<file path="src/rtl/inbuf_pingpong_cntl.sv">
// Ping/pong input line buffer: prefetches lines and presents each for M uses.
// INBUF_PINGPONG_PREFETCH_EN enables the second bank; otherwise one bank refills.
module inbuf_pingpong_cntl #(
    parameter int PACKET_LENGTH = 8,
    parameter int W             = 8,
    parameter int UNIT_NUM      = 4,
    parameter int DATA_W        = PACKET_LENGTH * W * UNIT_NUM,
    parameter int ADDR_W        = 10,
    parameter int M_W           = 4
) (
    input  logic              clk,
    input  logic              rstn,
    input  logic              eng_rstn,
    input  logic              start,
    input  logic [ADDR_W-1:0] cfg_base_addr,
    input  logic [ADDR_W-1:0] cfg_line_cnt,
    input  logic [M_W-1:0]    cfg_m,
    input  logic              eng_data_used,
    output logic [DATA_W-1:0] dout,
    output logic              dout_val,
    output logic              busy,
    output logic              done,
    output logic              underflow,
    output logic              mem_rd_req,
    output logic [ADDR_W-1:0] mem_rd_addr,
    input  logic [DATA_W-1:0] mem_rd_data,
    input  logic              mem_rd_data_val
);

    typedef enum logic [1:0] {IDLE, RUN, DONE} state_t;

    state_t            state_q, state_d;
    logic [ADDR_W-1:0] base_q, base_d, lines_q, lines_d;
    logic [ADDR_W-1:0] req_cnt_q, req_cnt_d, cons_q, cons_d;
    logic [ADDR_W-1:0] addr_q, addr_d;
    logic [M_W-1:0]    m_q, m_d, use_q, use_d;
    logic [DATA_W-1:0] bank_q [2];
    logic [DATA_W-1:0] bank_d [2];
    logic [1:0]        val_q, val_d;
    logic              ptr_q, ptr_d, tgt_q, tgt_d;
    logic              out_q, out_d, drop_q, drop_d;
    logic              req_q, req_d, unf_q, unf_d;
    logic              done_q, busy_q;
    logic              use_ok, last_use, fetch_tgt;

    always_comb begin
        state_d   = state_q;
        base_d    = base_q;
        lines_d   = lines_q;
        m_d       = m_q;
        req_cnt_d = req_cnt_q;
        cons_d    = cons_q;
        use_d     = use_q;
        bank_d    = bank_q;
        val_d     = val_q;
        ptr_d     = ptr_q;
        tgt_d     = tgt_q;
        out_d     = out_q;
        drop_d    = drop_q;
        req_d     = 1'b0;
        addr_d    = addr_q;
        fetch_tgt = 1'b0;
        use_ok    = eng_data_used && val_q[ptr_q];
        last_use  = use_ok && (use_q == m_q - M_W'(1));
        unf_d     = unf_q || (eng_data_used && !val_q[ptr_q]);

        // A response owed to a request from before an engine reset is discarded.
        if (mem_rd_data_val) begin
            if (drop_q) begin
                drop_d = 1'b0;
            end else if (out_q) begin
                out_d         = 1'b0;
                bank_d[tgt_q] = mem_rd_data;
                val_d[tgt_q]  = 1'b1;
            end
        end

        if (use_ok) begin
            use_d = use_q + M_W'(1);
            if (last_use) begin
                use_d        = '0;
                val_d[ptr_q] = 1'b0;
                cons_d       = cons_q + ADDR_W'(1);
`ifdef INBUF_PINGPONG_PREFETCH_EN
                ptr_d        = ~ptr_q;
`endif
            end
        end

        unique case (state_q)
            IDLE: begin
                if (start) begin
                    unf_d     = 1'b0;
                    base_d    = cfg_base_addr;
                    lines_d   = cfg_line_cnt;
                    m_d       = (cfg_m == '0) ? M_W'(1) : cfg_m;
                    req_cnt_d = '0;
                    cons_d    = '0;
                    use_d     = '0;
                    state_d   = (cfg_line_cnt == '0) ? DONE : RUN;
                end
            end
            RUN: begin
                if (cons_d == lines_q) state_d = DONE;
            end
            DONE: state_d = IDLE;
            default: state_d = IDLE;
        endcase

        // Decide on next-state values so a freed bank refills with no lost cycle.
`ifdef INBUF_PINGPONG_PREFETCH_EN
        fetch_tgt = val_d[ptr_d] ? ~ptr_d : ptr_d;
`endif
        if (state_d == RUN && req_cnt_d < lines_d && !out_d
            && !val_d[fetch_tgt]) begin
            req_d     = 1'b1;
            out_d     = 1'b1;
            tgt_d     = fetch_tgt;
            addr_d    = base_d + req_cnt_d;
            req_cnt_d = req_cnt_d + ADDR_W'(1);
        end

        if (!eng_rstn) begin
            state_d   = IDLE;
            base_d    = '0;
            lines_d   = '0;
            m_d       = '0;
            req_cnt_d = '0;
            cons_d    = '0;
            use_d     = '0;
            bank_d[0] = '0;
            bank_d[1] = '0;
            val_d     = '0;
            ptr_d     = 1'b0;
            tgt_d     = 1'b0;
            out_d     = 1'b0;
            drop_d    = (out_q || drop_q) && !mem_rd_data_val;
            req_d     = 1'b0;
            addr_d    = '0;
            unf_d     = 1'b0;
        end
    end

    always_ff @(posedge clk or negedge rstn) begin
        if (!rstn) begin
            state_q   <= IDLE;
            base_q    <= '0;
            lines_q   <= '0;
            m_q       <= '0;
            req_cnt_q <= '0;
            cons_q    <= '0;
            use_q     <= '0;
            bank_q[0] <= '0;
            bank_q[1] <= '0;
            val_q     <= '0;
            ptr_q     <= 1'b0;
            tgt_q     <= 1'b0;
            out_q     <= 1'b0;
            drop_q    <= 1'b0;
            req_q     <= 1'b0;
            addr_q    <= '0;
            unf_q     <= 1'b0;
            done_q    <= 1'b0;
            busy_q    <= 1'b0;
        end else begin
            state_q   <= state_d;
            base_q    <= base_d;
            lines_q   <= lines_d;
            m_q       <= m_d;
            req_cnt_q <= req_cnt_d;
            cons_q    <= cons_d;
            use_q     <= use_d;
            bank_q    <= bank_d;
            val_q     <= val_d;
            ptr_q     <= ptr_d;
            tgt_q     <= tgt_d;
            out_q     <= out_d;
            drop_q    <= drop_d;
            req_q     <= req_d;
            addr_q    <= addr_d;
            unf_q     <= unf_d;
            done_q    <= (state_d == DONE);
            busy_q    <= (state_d != IDLE);
        end
    end

    assign dout        = bank_q[ptr_q];
    assign dout_val    = val_q[ptr_q];
    assign busy        = busy_q;
    assign done        = done_q;
    assign underflow   = unf_q;
    assign mem_rd_req  = req_q;
    assign mem_rd_addr = addr_q;

endmodule
</file>
<file path="config.mk">
export PLATFORM = asap7
export DESIGN_NAME = inbuf_pingpong_cntl
export DESIGN_NICKNAME = d
export VERILOG_FILES = /design/src/rtl/inbuf_pingpong_cntl.sv
export SDC_FILE = /design/constraint.sdc
export NUM_CORES = 1
export LEC_CHECK = 0
export ABC_AREA = 1
export ABC_CLOCK_PERIOD_IN_PS = 710
export BUFFER_PORTS_ARGS = -buffer_cell BUFx2_ASAP7_75t_R
export CORE_ASPECT_RATIO = 1.1
export CORE_MARGIN = 2
export CORE_UTILIZATION = 53
export CORNER = WC
export DETAILED_ROUTE_END_ITERATION = 16
export PLACE_DENSITY = 0.82
export SYNTH_ARGS = -nofsm -noshare
export SYNTH_HDL_FRONTEND = slang
export SYNTH_SLANG_ARGS = --single-unit
export TNS_END_PERCENT = 50
</file>
<file path="constraint.sdc">
# times in ps, capacitances in fF
create_clock -name clk -period 710 [get_ports clk]
set_clock_uncertainty 5 [all_clocks]
set_input_delay 71 -clock clk [delete_from_list [all_inputs] [get_ports clk]]
set_output_delay 71 -clock clk [all_outputs]
set_load 0.5 [all_outputs]
</file>
# Word-level counts from Yosys, hierarchy flattened
# Cells that the tools add are included.
# word_totals
input_bits	286
out_inout_bits	271
wordCells	121
regBits	581
# classes
n_eq_ne	11
order_cmp	5
n_addsub	5
n_bitwise	2
n_reduce_logical	21
muxes	59
# op_table
operator	count
$mux 512	4
$bwmux 512	1
$demux 256 s1	1
$mux 256	1
$mux 10	17
$mux 4	9
$add 10x1->10 const B	2
$mux 1	16
$mux 2	8
$add 10x10->10	1
$eq 10x10->1	1
$logic_not 10->1	1
$lt 10x10->1	1
$ne 2x1->1 const B	5
$logic_and 1x1->1	9
$add 4x1->4 const B	1
$eq 2x1->1 const B	2
$eq 4x4->1	1
$logic_not 1->1	4
$logic_not 4->1	1
$pmux 2 s2	1
$sub 4x1->4 const B	1
$reduce_and 3->1	1
$eq 2x2->1 const B	1
12 further kinds	13

# Logic depth before layout (Yosys ltp)
# Gate-level depths: netlist (run 1).
# depth
ltp_word	14
depth_mapped	19
ltp_nobuf	18

# Least setup slack after synthesis (run 1)
# OpenSTA, ideal clock, no wires.
# synth_path
kind	flip-flop to flip-flop
start	register m_q[1]
end	register req_cnt_q[2]
t_required_ps	669.1
arrival_ps	617.5
path_buffers	2
stages_incl_launch_ff	17
synth_period_minus_slack_ps	658.5
setup_slack_ps	51.5
setup_ps	35.9
cell_sequence	DFFASRHQNx1 -> NAND3x1 -> NAND2x1 -> XOR2x2 -> NAND2x2 -> BUFx6f -> NOR3x2 -> NAND3x1 -> NAND2x1 -> NAND2x1 -> AOI21x1 -> INVx1 -> OAI21x1 -> AOI21x1 -> BUFx6f -> NOR2x1 -> NOR2x2
# synth_between
elab_chain_len	14
word_cells_on_any_way	17
classes_between	add/sub: 1; eq/ne: 3; mux: 8; reduce/logical: 5
# synth_lines
element	line	source
start: declaration	36	logic [M_W-1:0] m_q, m_d, use_q, use_d;
start signal: assignment	169	m_q <= m_d;
$sub 4x1->4 (*)	64	last_use = use_ok && (use_q == m_q - M_W'(1));
$eq 4x4->1 (*)	64	
$logic_and 1x1->1 (*)	64	
$mux 10	80	if (last_use) begin
$mux 10	78	if (use_ok) begin
$eq 10x10->1	104	if (cons_d == lines_q) state_d = DONE;
$mux 2	104	
$pmux 2 s2	90	unique case (state_q)
$eq 2x1->1	114	if (state_d == RUN && req_cnt_d < lines_d && !out_d
$logic_and 1x1->1 (2 in series)	114	
$logic_and 1x1->1 (*)	115	&& !val_d[fetch_tgt]) begin
$mux 10 (*)	114	
$mux 10 (*)	123	if (!eng_rstn) begin
via req_cnt_d[2]	34	logic [ADDR_W-1:0] req_cnt_q, req_cnt_d, cons_q, cons_d;
end signal: assignment	170	req_cnt_q <= req_cnt_d;
end: declaration	34	
# The timed path passes the listed nets; every way through them passes the cells marked *.
# A chain may end at the register's enable or synchronous reset.

# Worst setup path in the final report (run 1)
# layout_path
start	register m_q[0]
end	register addr_q[0], in the netlist mem_rd_addr[0]
# layout_between
elab_chain_len	13
word_cells_on_any_way	16
classes_between	add/sub: 1; eq/ne: 4; mux: 6; reduce/logical: 5
# layout_lines
element	line	source
$sub 4x1->4 (*)	64	
$eq 4x4->1 (*)	64	
$logic_and 1x1->1 (*)	64	
$mux 10	80	
$mux 10	78	
$eq 10x10->1	104	
$mux 2	104	
$pmux 2 s2	90	
$eq 2x1->1	114	
$logic_and 1x1->1 (2 in series)	114	
$logic_and 1x1->1 (*)	115	
$ne 2x1->1 (no line) (*)	n/a	
end signal: assignment	180	addr_q <= addr_d;
end: declaration	35	logic [ADDR_W-1:0] addr_q, addr_d;
# Mark *: on every way between the ends. The rest lies on a longest branch, timed or not.

==> flow_metrics.tcl, run 1 <==
set metrics [dict create \
    dp.cells 2676 \
    slowest_delay_ps 124 \
    route.vias.total 20900 \
    vias_per_cell 6.96 \
    dr.pass1.iters 6 \
    core_area_sq_um 438 \
    yosysMostFrequentCell "INVx1" \
    drv_slew 0 \
    routed_wl_mm 7.52 \
    path_cells "NAND3x1 -> XNOR2x2 -> NOR2x2 -> NAND2x2 -> OAI21x1 -> BUFx3 -> INVx1 -> OAI21x1 -> NAND2x1 -> NOR2x1 -> NAND2x1 -> NOR2x1 -> AOI21x1 -> OAI21x1 -> BUFx6f -> NAND3x1 -> NAND2x2" \
    fmax_mhz 1420 \
    pre_cts_slack_ps -15.0 \
    fin_util_pct 73.4 \
    finalSetupViolations 0 \
    synth-seq-area-share_pct 51.7 \
    synthTopCellsByCount "347 x INVx1, 322 x DFFASRHQNx1, 281 x AO21x1, 264 x AND3x1, 93 x BUFx2" \
    drcViolationCount 0 \
    clkLatencyLatePin_ps 128 \
    layout_setup_ws_ps 6.50 \
    synth_top_area_share_pct 51.7 \
    vdd_ir_drop_max_mv 1.93 \
    syn_inst 1691 \
    pwr-share-comb_pct 30.7 \
    die_w_um 24.1 \
    worst_path_max_delay_cell "DFFASRHQNx1" \
    cts_buffers 18 \
    cts_sinks 322 \
    total_power_mw 0.895 \
    clkPwrFrac_pct 34.4 \
    row_count 81 \
    cts_buffer_depth 3 \
    setup.worst_path.class "reg2reg" \
    p_int_mw 0.584 \
    grt_usage_pct 13.7 \
    powerDensity_mw_per_mm2 2780 \
    crit_path_frequent_cell "OAI21x1" \
    clk_pin_slew_ps 25 \
    cp_max_fo 7 \
    ys_types 39 \
    start_kind "flop" \
    power_switching_mw 0.308 \
    port_buffers 556 \
    synthFlopType "DFFASRHQNx1" \
    final_antenna_net_count 0 \
    start_util_pct 53.9 \
    power_frac_seq_pct 34.9 \
    layout-drive-gt1-share_pct 36.2 \
    rsz0062_at_grt "true" \
    ys_top_cells_by_area "DFFASRHQNx1 52%, AO21x1 10%, AND3x1 9.8%, INVx1 6.4%, NOR2x1 3.3%" \
    antennaDiodeCount 0 \
    slew-limit-headroom_pct 11.0 \
    tightest_slew_ps 285 \
    async_reset_ff_share_pct 100 \
    synth_area_sq_um 236 \
    grt_pass1_wl_mm 11.1 \
    avgRoutedWirePerCell_um 2.51 \
    place.gp.congestion 0.599 \
    cts_tree "built" \
    hold_viol_final 0 \
    status "completed" \
    grt_max_degree 96 \
    synth_warnings 1 \
    layout.nets 3113 \
    finalCriticalPeriod_ps 703 \
    required_ps 793 \
    grt_overflow 0 \
    die-area_sq_um 630 \
    avgSynthCellArea_sq_um 0.140 \
    dpl.hpwl_mm 5.35 \
    drv_cap 0 \
    setup_tns_ps 0 \
    io_pins 557 \
    die_y_um 26.1 \
    arrival_ps 787 \
    drt_iter0_drc 729 \
    stdcell_count 3001 \
    end_kind "flop" \
    fin_crit_sh_pct 99.1 \
    p_leak_nw 3490 \
    hold_path.class "in2reg" \
    synth_seq_cells 322 \
    sw_frac_of_total_pct 34.4 \
    cts_root_buffer "BUFx8" \
    yosysTopAreaCell "DFFASRHQNx1" \
    area_growth_syn_to_layout_pct 36.2 \
    grt_pass1_vias 18900 \
    h-tree-depth 1 \
]
## cell usage in the layout (no fill, tap or decap), types with 4 or more instances in the layout
cell type      n
AND2x2        19
DFFASRHQNx1  322
AOI21x1       24
BUFx8         11
XNOR2x2       11
INVx1        345
TIEHIx1      322
NAND2x2       17
BUFx6f        14
NAND3x1       34
OA21x2         7
OAI21x1       49
BUFx3          5
NOR2x1        90
INVx2          4
NAND2x1       53
NOR2x2         9
BUFx16f       16
BUFx2        868
AO21x1       281
OR3x1          6
BUFx5          8
AND3x1       264
XOR2x2        22
## through the flow
stage | hold slack [ps] | instance area (sq um)
final | 2.97 | 322
after global routing | 0.449 | 322
after CTS | 0.264 | 321
after detailed placement | 84.9 | 292
after global placement | 81.9 | 292
after floorplan | 37.8 | 250
## layer usage
layer	track usage, %	wire length [um]	vias to the layer above
M6	0	0	0
M7	0	0	-
M1	-	-	7285
M4	6.52	1370	398
M3	28.8	3660	2383
M5	4.31	461	0
M2	27.5	2030	10800
## path summary, 6_finish.rpt
kind                              from             end  slack (ps)  cells after the start
max                             m_q[0]  mem_rd_addr[0]           7                     17
min                              start       base_q[1]           3                      4
max reg2reg                     m_q[0]  mem_rd_addr[0]           7                     17
min reg2reg                bank_q[354]     bank_q[354]          97                      2
max in group asynchronous         rstn       base_q[1]         515                      5
min in group asynchronous         rstn     bank_q[490]          18                      4
## cell families (layout without fill, tap and decap cells)
group | count (synthesis) | after routing | share of synthesized area (%)
AO/OA/AOI/OAI | 376 | 376 | 15.2
adder cells (fa/ha/maj) | 1 | 1 | 0.0556
XOR/XNOR | 36 | 36 | 2.46
buffers and inverters | 453 | 1279 | 9.95
other | 1 | 322 | 0.0185
flip-flops | 322 | 322 | 51.7
AND/OR/NAND/NOR | 502 | 503 | 20.6
## flip-flops by register name (all words and copies together), names as in the netlist
name,cells
cons_q,10
state_q,1
busy,1
out_q,1
bank_q,256
drop_q,1
done,1
mem_rd_addr,10
base_q,10
lines_q,10
use_q,4
underflow,1
req_cnt_q,10
m_q,4
mem_rd_req,1
val_q,1
## worst max-delay path: cells and delay by family, from the launching register on
kind            cells  cell delay (ps)
flops               1              124
compound gates      4              111
simple gates        9              248
buf+inv             3               98
xor+xnor            1               70
## repair_timing
action                                  in CTS  in global routing
setup buffers                                6                  0
cloned                                       1                  0
hold endpoints to repair                   363                  3
endpoints found under the setup margin      21                 20
pin swaps                                    2                  4
hold buffers                               283                  3
## power by group through the flow
stage | Combinational (mW) | Sequential [mW] | Clock [mW]
global route | 0.286 | 0.314 | 0.321
floorplan | 0.164 | 0.316 | 0
detailed placement | 0.244 | 0.318 | 0
CTS | 0.269 | 0.312 | 0.310
finish | 0.274 | 0.313 | 0.308
global placement | 0.241 | 0.318 | 0
## final cells by class
class / count / area [sq um]
sequential: 322 / 122
tie: 322 / 14.1
tap: 162 / 4.72
clock buffer: 28 / 7.09
multi-input combinational: 916 / 90.7
fill: 1807 / 117
timing repair buffer: 896 / 67.1
inverter: 351 / 15.5
clock inverter: 4 / 0.365
(Power assumes the default switching activity.)
==> inputs of run 2 (changes only) <==
PLACE_DENSITY = 0.89   (was 0.82)
==> run 2 against run 1 <==
  * The flow now finishes with violations (setup timing)
  * Clock-buffer cell count down 5
  * Routed wire length up 6.5%
  * Non-clock buffer count unchanged
  * Global-route usage up 0.80 points
  * Power about the same
  * Core utilization down 0.073 points
  * Sequential share of layout area about the same
  * Combinational power up 1%
  * Critical path type unchanged
  * Largest power group unchanged
  * Hold slack better by 0.90 ps
  * Clock power down 1%
==> flow_metrics.tcl, run 2 (synthesis results as in run 1) <==
set metrics [dict create \
    fin_util_pct 73.3 \
    die_w_um 24.1 \
    hold_path.class "in2reg" \
    slew-limit-headroom_pct 13.9 \
    drcViolationCount 0 \
    setup_tns_ps -213 \
    fin_crit_sh_pct 102 \
    total_power_mw 0.895 \
    avgRoutedWirePerCell_um 2.67 \
    cts_buffers 19 \
    vias_per_cell 7.16 \
    tightest_slew_ps 275 \
    start_kind "flop" \
    port_buffers 556 \
    finalSetupViolations 21 \
    route.vias.total 21500 \
    grt_overflow 0 \
    power_switching_mw 0.322 \
    clk_pin_slew_ps 24 \
    row_count 81 \
    slowest_delay_ps 119 \
    die-area_sq_um 630 \
    grt_max_degree 108 \
    die_y_um 26.1 \
    status "finished, violations left" \
    clkPwrFrac_pct 33.9 \
    grt_usage_pct 14.5 \
    dr_wl_m3_mm 3.99 \
    layout.nets 3114 \
    m2_length_mm 1.96 \
    place_area_sq_um 292 \
    hold_viol_final 0 \
    violations "setup timing" \
    drv_cap 0 \
    largest_reg_flops 256 \
    grt_pass1_wl_mm 11.6 \
    finalCriticalPeriod_ps 727 \
    largest_register "bank_q" \
    dp.cells 2672 \
    arrival_ps 810 \
    clkLatencyLatePin_ps 126 \
    area_growth_syn_to_layout_pct 36.1 \
    path_cells "NAND3x1 -> BUFx3 -> XOR2x2 -> NAND2x1 -> NOR2x2 -> BUFx6f -> AOI21x1 -> OAI21x1 -> NAND2x1 -> NAND2x1 -> NOR2x1 -> NAND2x1 -> OAI21x1 -> AOI21x1 -> BUFx6f -> OAI21x1 -> NAND2x2" \
    cp_max_fo 6 \
    place.gp.congestion 0.590 \
    r2r_cells 17 \
    vdd_ir_drop_max_mv 1.91 \
    h-tree-depth 1 \
    layout_common_cells "863 x BUFx2, 346 x INVx1, 322 x DFFASRHQNx1, 322 x TIEHIx1, 281 x AO21x1" \
    end_kind "flop" \
    dpl.hpwl_mm 5.37 \
    hold_depth 4 \
    cts_sinks 322 \
    pwr-share-comb_pct 31.0 \
    power_frac_seq_pct 35.0 \
    pre_cts_slack_ps -16.9 \
    p_int_mw 0.570 \
    start_util_pct 53.9 \
    routed_wl_mm 8.01 \
    final_antenna_net_count 0 \
    layout_commonest_cell "BUFx2" \
    sw_frac_of_total_pct 35.9 \
    powerDensity_mw_per_mm2 2790 \
    antennaDiodeCount 0 \
    drv_slew 0 \
    rsz0062_at_grt "true" \
    wl_m4_mm 1.53 \
    worst_path_max_delay_cell "DFFASRHQNx1" \
    grt_pass1_vias 19200 \
    holdWs_ps 3.87 \
    dr.pass1.iters 4 \
    layout_setup_ws_ps -16.5 \
    cts_buffer_depth 3 \
    layout-drive-gt1-share_pct 36.2 \
    cts_root_buffer "BUFx8" \
    stdcell_area_sq_um 321 \
    core_area_sq_um 438 \
    required_ps 793 \
    setup.worst_path.class "reg2reg" \
    io_pins 557 \
    p_leak_nw 3490 \
    crit_path_frequent_cell "NAND2x1" \
    drt_iter0_drc 642 \
    stdcell_count 3002 \
    fmax_mhz 1380 \
    cts_tree "built" \
]
run 2: cell type report:
class / count / area, sq um
sequential: 322 / 122
fill: 1656 / 117
multi-input combinational: 916 / 90.7
timing repair buffer: 896 / 67.0
inverter: 351 / 15.5
tie: 322 / 14.1
clock buffer: 23 / 6.18
tap: 162 / 4.72
clock inverter: 10 / 1.04
run 2: critical path, delay by kind of cell (launching register included):
| kind | cells | cell delay, ps |
|---|---|---|
| xor gates and xnor gates | 1 | 34 |
| AOI/OAI and AO/OA | 5 | 160 |
| and+or+nand+nor | 8 | 235 |
| DFF | 1 | 119 |
| buffers and inverters | 3 | 129 |
run 2: power by group through the flow:
stage	combinational [mW]	clock (mW)	sequential, mW
floorplan	0.164	0	0.316
global placement	0.238	0	0.318
detailed placement	0.242	0	0.318
CTS	0.267	0.301	0.312
global route	0.288	0.315	0.314
finish	0.278	0.304	0.313
run 2: routing by layer:
layer / part of all wire (%) / GRT usage, % / up-vias
M5: 6.5 / 4.84 / 2
M2: 24 / 27.8 / 11000
M3: 50 / 31.2 / 2745
M1: - / - / 7287
M7: 0 / 0 / -
M4: 19 / 7.08 / 450
M6: 0.050 / 0 / 0
run 2: final timing paths:
| kind | startpoint | end | slack (ps) |
|---|---|---|---|
| worst min-delay path | start | base_q[1] | 4 |
| worst max register to register | m_q[0] | mem_rd_addr[3] | -17 |
| worst max-delay path | m_q[0] | mem_rd_addr[3] | -17 |
| min in group asynchronous | rstn | bank_q[313] | 12 |
| max in group asynchronous | rstn | m_q[3] | 526 |
| worst min register to register | bank_q[415] | bank_q[415] | 96 |
run 2: repair_timing:
action | 4_1_cts | 5_1_grt
cloned | 1 | 3
setup endpoints to repair | 21 | 22
hold endpoints to repair | 354 | 0
setup buffers | 3 | 9
hold buffers | 281 | 0
pin swaps | 2 | 26
==> inputs of run 3 (changes only) <==
ABC_AREA = not set   (was 1)
CORE_UTILIZATION = 54   (was 53)
PLACE_DENSITY = 0.9   (was 0.89)
REMOVE_ABC_BUFFERS = 1   (was not set)
==> run 3 against run 2 <==
  * The run now ends clean
  * Clock-buffer cell count increased by 2
  * Sequential power increased by 20%
  * Power increased by 12%
  * Hold slack improved by 0.89 ps
  * Critical endpoint is now mem_rd_addr[9]
  * Largest cell class unchanged
==> flow_metrics.tcl, run 3 <==
set metrics [dict create \
    status "completed" \
    start_util_pct 54.9 \
    grt_usage_pct 13.5 \
    routed_wl_mm 7.75 \
    vias_per_cell 7.31 \
    regToRegEndpoint "mem_rd_addr[9]" \
    p_leak_nw 3450 \
    crit_path_frequent_cell "OR4x1" \
    synth_seq_cells 322 \
    area_growth_syn_to_layout_pct 25.1 \
    cts_buffers 19 \
    largest_register "bank_q" \
    crit-reg2reg-launch "cons_q[3]" \
    synth-seq-area-share_pct 48.3 \
    syn_inst 1861 \
    synth_warnings 1 \
    tightest_slew_ps 227 \
    async_reset_ff_share_pct 100 \
    end_kind "flop" \
    row_count 83 \
    die_y_um 26.7 \
    setup.worst_path.class "reg2reg" \
    die-area_sq_um 657 \
    yosysTopAreaCell "DFFASRHQNx1" \
    dpl.hpwl_mm 5.27 \
    hold_viol_final 0 \
    core_area_sq_um 460 \
    die_w_um 24.6 \
    worst_path_max_delay_cell "DFFASRHQNx1" \
    antennaDiodeCount 0 \
    layout.nets 2990 \
    cp_max_fo 14 \
    drv_cap 0 \
    cts_root_buffer "BUFx8" \
    fin_crit_sh_pct 98.0 \
    dr.pass1.iters 6 \
    dr_wl_m3_mm 3.73 \
    drt_iter0_drc 767 \
    grt_pass1_wl_mm 11.4 \
    slew-limit-headroom_pct 29.2 \
    holdCritStartpoint "cfg_base_addr[8]" \
    maxUsedRoutingLayer "M5" \
    dp.cells 2561 \
    total_power_mw 1.01 \
    cpLargestDelayFamily "simple AND/OR/NAND/NOR gates" \
    synth_top_area_share_pct 48.3 \
    start_kind "flop" \
    m2_length_mm 2.04 \
    r2r_cells 10 \
    stdcell_count 2882 \
    reg2reg_slack_ps 14 \
    crit_buf_inv 1 \
    startpoint "cons_q[3]" \
    route.vias.total 21100 \
    cts_sinks 322 \
    synth_area_sq_um 252 \
    fmax_mhz 1440 \
    cts_buffer_depth 3 \
    arrival_ps 788 \
    worst-path-stages 10 \
    grt_max_degree 105 \
    grt_pass1_vias 19400 \
    synthFlopType "DFFASRHQNx1" \
    fin_util_pct 68.7 \
    hold_path.class "in2reg" \
    slowest_delay_ps 107 \
    avgRoutedWirePerCell_um 2.69 \
    required_ps 802 \
    layout-drive-gt1-share_pct 48.0 \
    largest_reg_flops 256 \
    place.gp.congestion 0.613 \
    finalSetupViolations 0 \
    hold_depth 4 \
    layout_commonest_cell "BUFx2" \
    synthTopCellsByCount "385 x BUFx2, 322 x DFFASRHQNx1, 311 x INVx1, 285 x NAND2x1, 285 x OA211x2" \
    layout_common_cells "881 x BUFx2, 322 x DFFASRHQNx1, 322 x TIEHIx1, 311 x INVx1" \
    setup_tns_ps 0 \
    wl_m4_mm 1.41 \
    place_area_sq_um 287 \
    io_pins 557 \
    yosysMostFrequentCell "BUFx2" \
    ys_top_cells_by_area "DFFASRHQNx1 48%, OA211x2 13%, BUFx2 11%, NAND2x1 9.9%, INVx1 5.4%" \
    drcViolationCount 0 \
    cts_tree "built" \
    finalCriticalPeriod_ps 696 \
    clk_pin_slew_ps 27 \
    path_cells "OR4x1 -> OR2x2 -> OR5x1 -> OR4x1 -> AND3x1 -> OA211x2 -> AO211x2 -> AO21x2 -> INVx4 -> AO33x2" \
    avgSynthCellArea_sq_um 0.136 \
    powerDensity_mw_per_mm2 3190 \
    h-tree-depth 1 \
    final_antenna_net_count 0 \
    drv_slew 0 \
    grt_overflow 0 \
    vdd_ir_drop_max_mv 2.43 \
    ys_types 40 \
    stdcell_area_sq_um 316 \
    rsz0062_at_grt "false" \
    port_buffers 556 \
    critPathCapture "mem_rd_addr[9]" \
    clkLatencyLatePin_ps 130 \
]
[run 3: repair_timing]
item / CTS / global route
endpoints found under the setup margin: 0 / 15
setup buffers: 0 / 5
hold endpoints to repair: 356 / 2
hold buffers: 280 / 2
[run 3: how the worst min path moves through the flow]
stage and endpoint:
2_1_floorplan bank_q[256], 6_report base_q[8], 4_1_cts base_q[8], 5_1_grt base_q[8]
3_5_place_dp mem_rd_addr[0], 3_3_place_gp mem_rd_addr[0]
[run 3: metal layers]
| layer | GRT usage, % | vias up |
|---|---|---|
| M7 | 0 | - |
| M6 | 0 | 0 |
| M5 | 5.43 | 0 |
| M4 | 7.03 | 405 |
| M3 | 27.8 | 2618 |
| M2 | 26.2 | 11000 |
| M1 | - | 7092 |
[run 3: per-stage QoR]
step / hold slack [ps] / worst slack, ps
after CTS: 1.92 / 6.87
final: 4.76 / 14.2
after floorplan: 37.8 / -2420
after global placement: 81.2 / 29.5
after global routing: 0.946 / 8.25
after detailed placement: 83.8 / 11.1
[run 3: cell families (layout without fill, tap and decap cells)]
family                   count (synthesis)  after routing  synth area share, %
flip-flops                             322            322                 48.3
buffers and inverters                  705           1238                 16.9
XOR/XNOR                                32             32                 2.03
AND/OR/NAND/NOR                        415            415                 14.8
other                                    1            322               0.0173
adder cells (fa/ha/maj)                  1              1               0.0520
AO/OA/AOI/OAI                          385            386                 17.9
[run 3: area by class of cell]
type                       instances  area [sq um]
fill                            1555           144
sequential                       322           122
multi-input combinational        834          87.8
timing repair buffer             893          65.9
tie                              322          14.1
inverter                         312          13.7
clock buffer                      25          6.50
tap                              166          4.84
clock inverter                     8         0.962
[run 3: worst reg2reg max path, stage by stage, from the launching register on]
cell and delay, ps:
DFFASRHQNx1 107, OR4x1 80, OR2x2 54, OR5x1 90, OR4x1 63, AND3x1 28, OA211x2 62, AO211x2 45
AO21x2 52, INVx4 30, AO33x2 49
[run 3: power by group]
group / leakage, nW / total, mW / internal [mW] / switching, mW
Clock: 151 / 0.305 / 0.154 / 0.150
Sequential: 618 / 0.375 / 0.336 / 0.0384
Combinational: 2680 / 0.327 / 0.165 / 0.159
Total: 3450 / 1.01 / 0.656 / 0.347
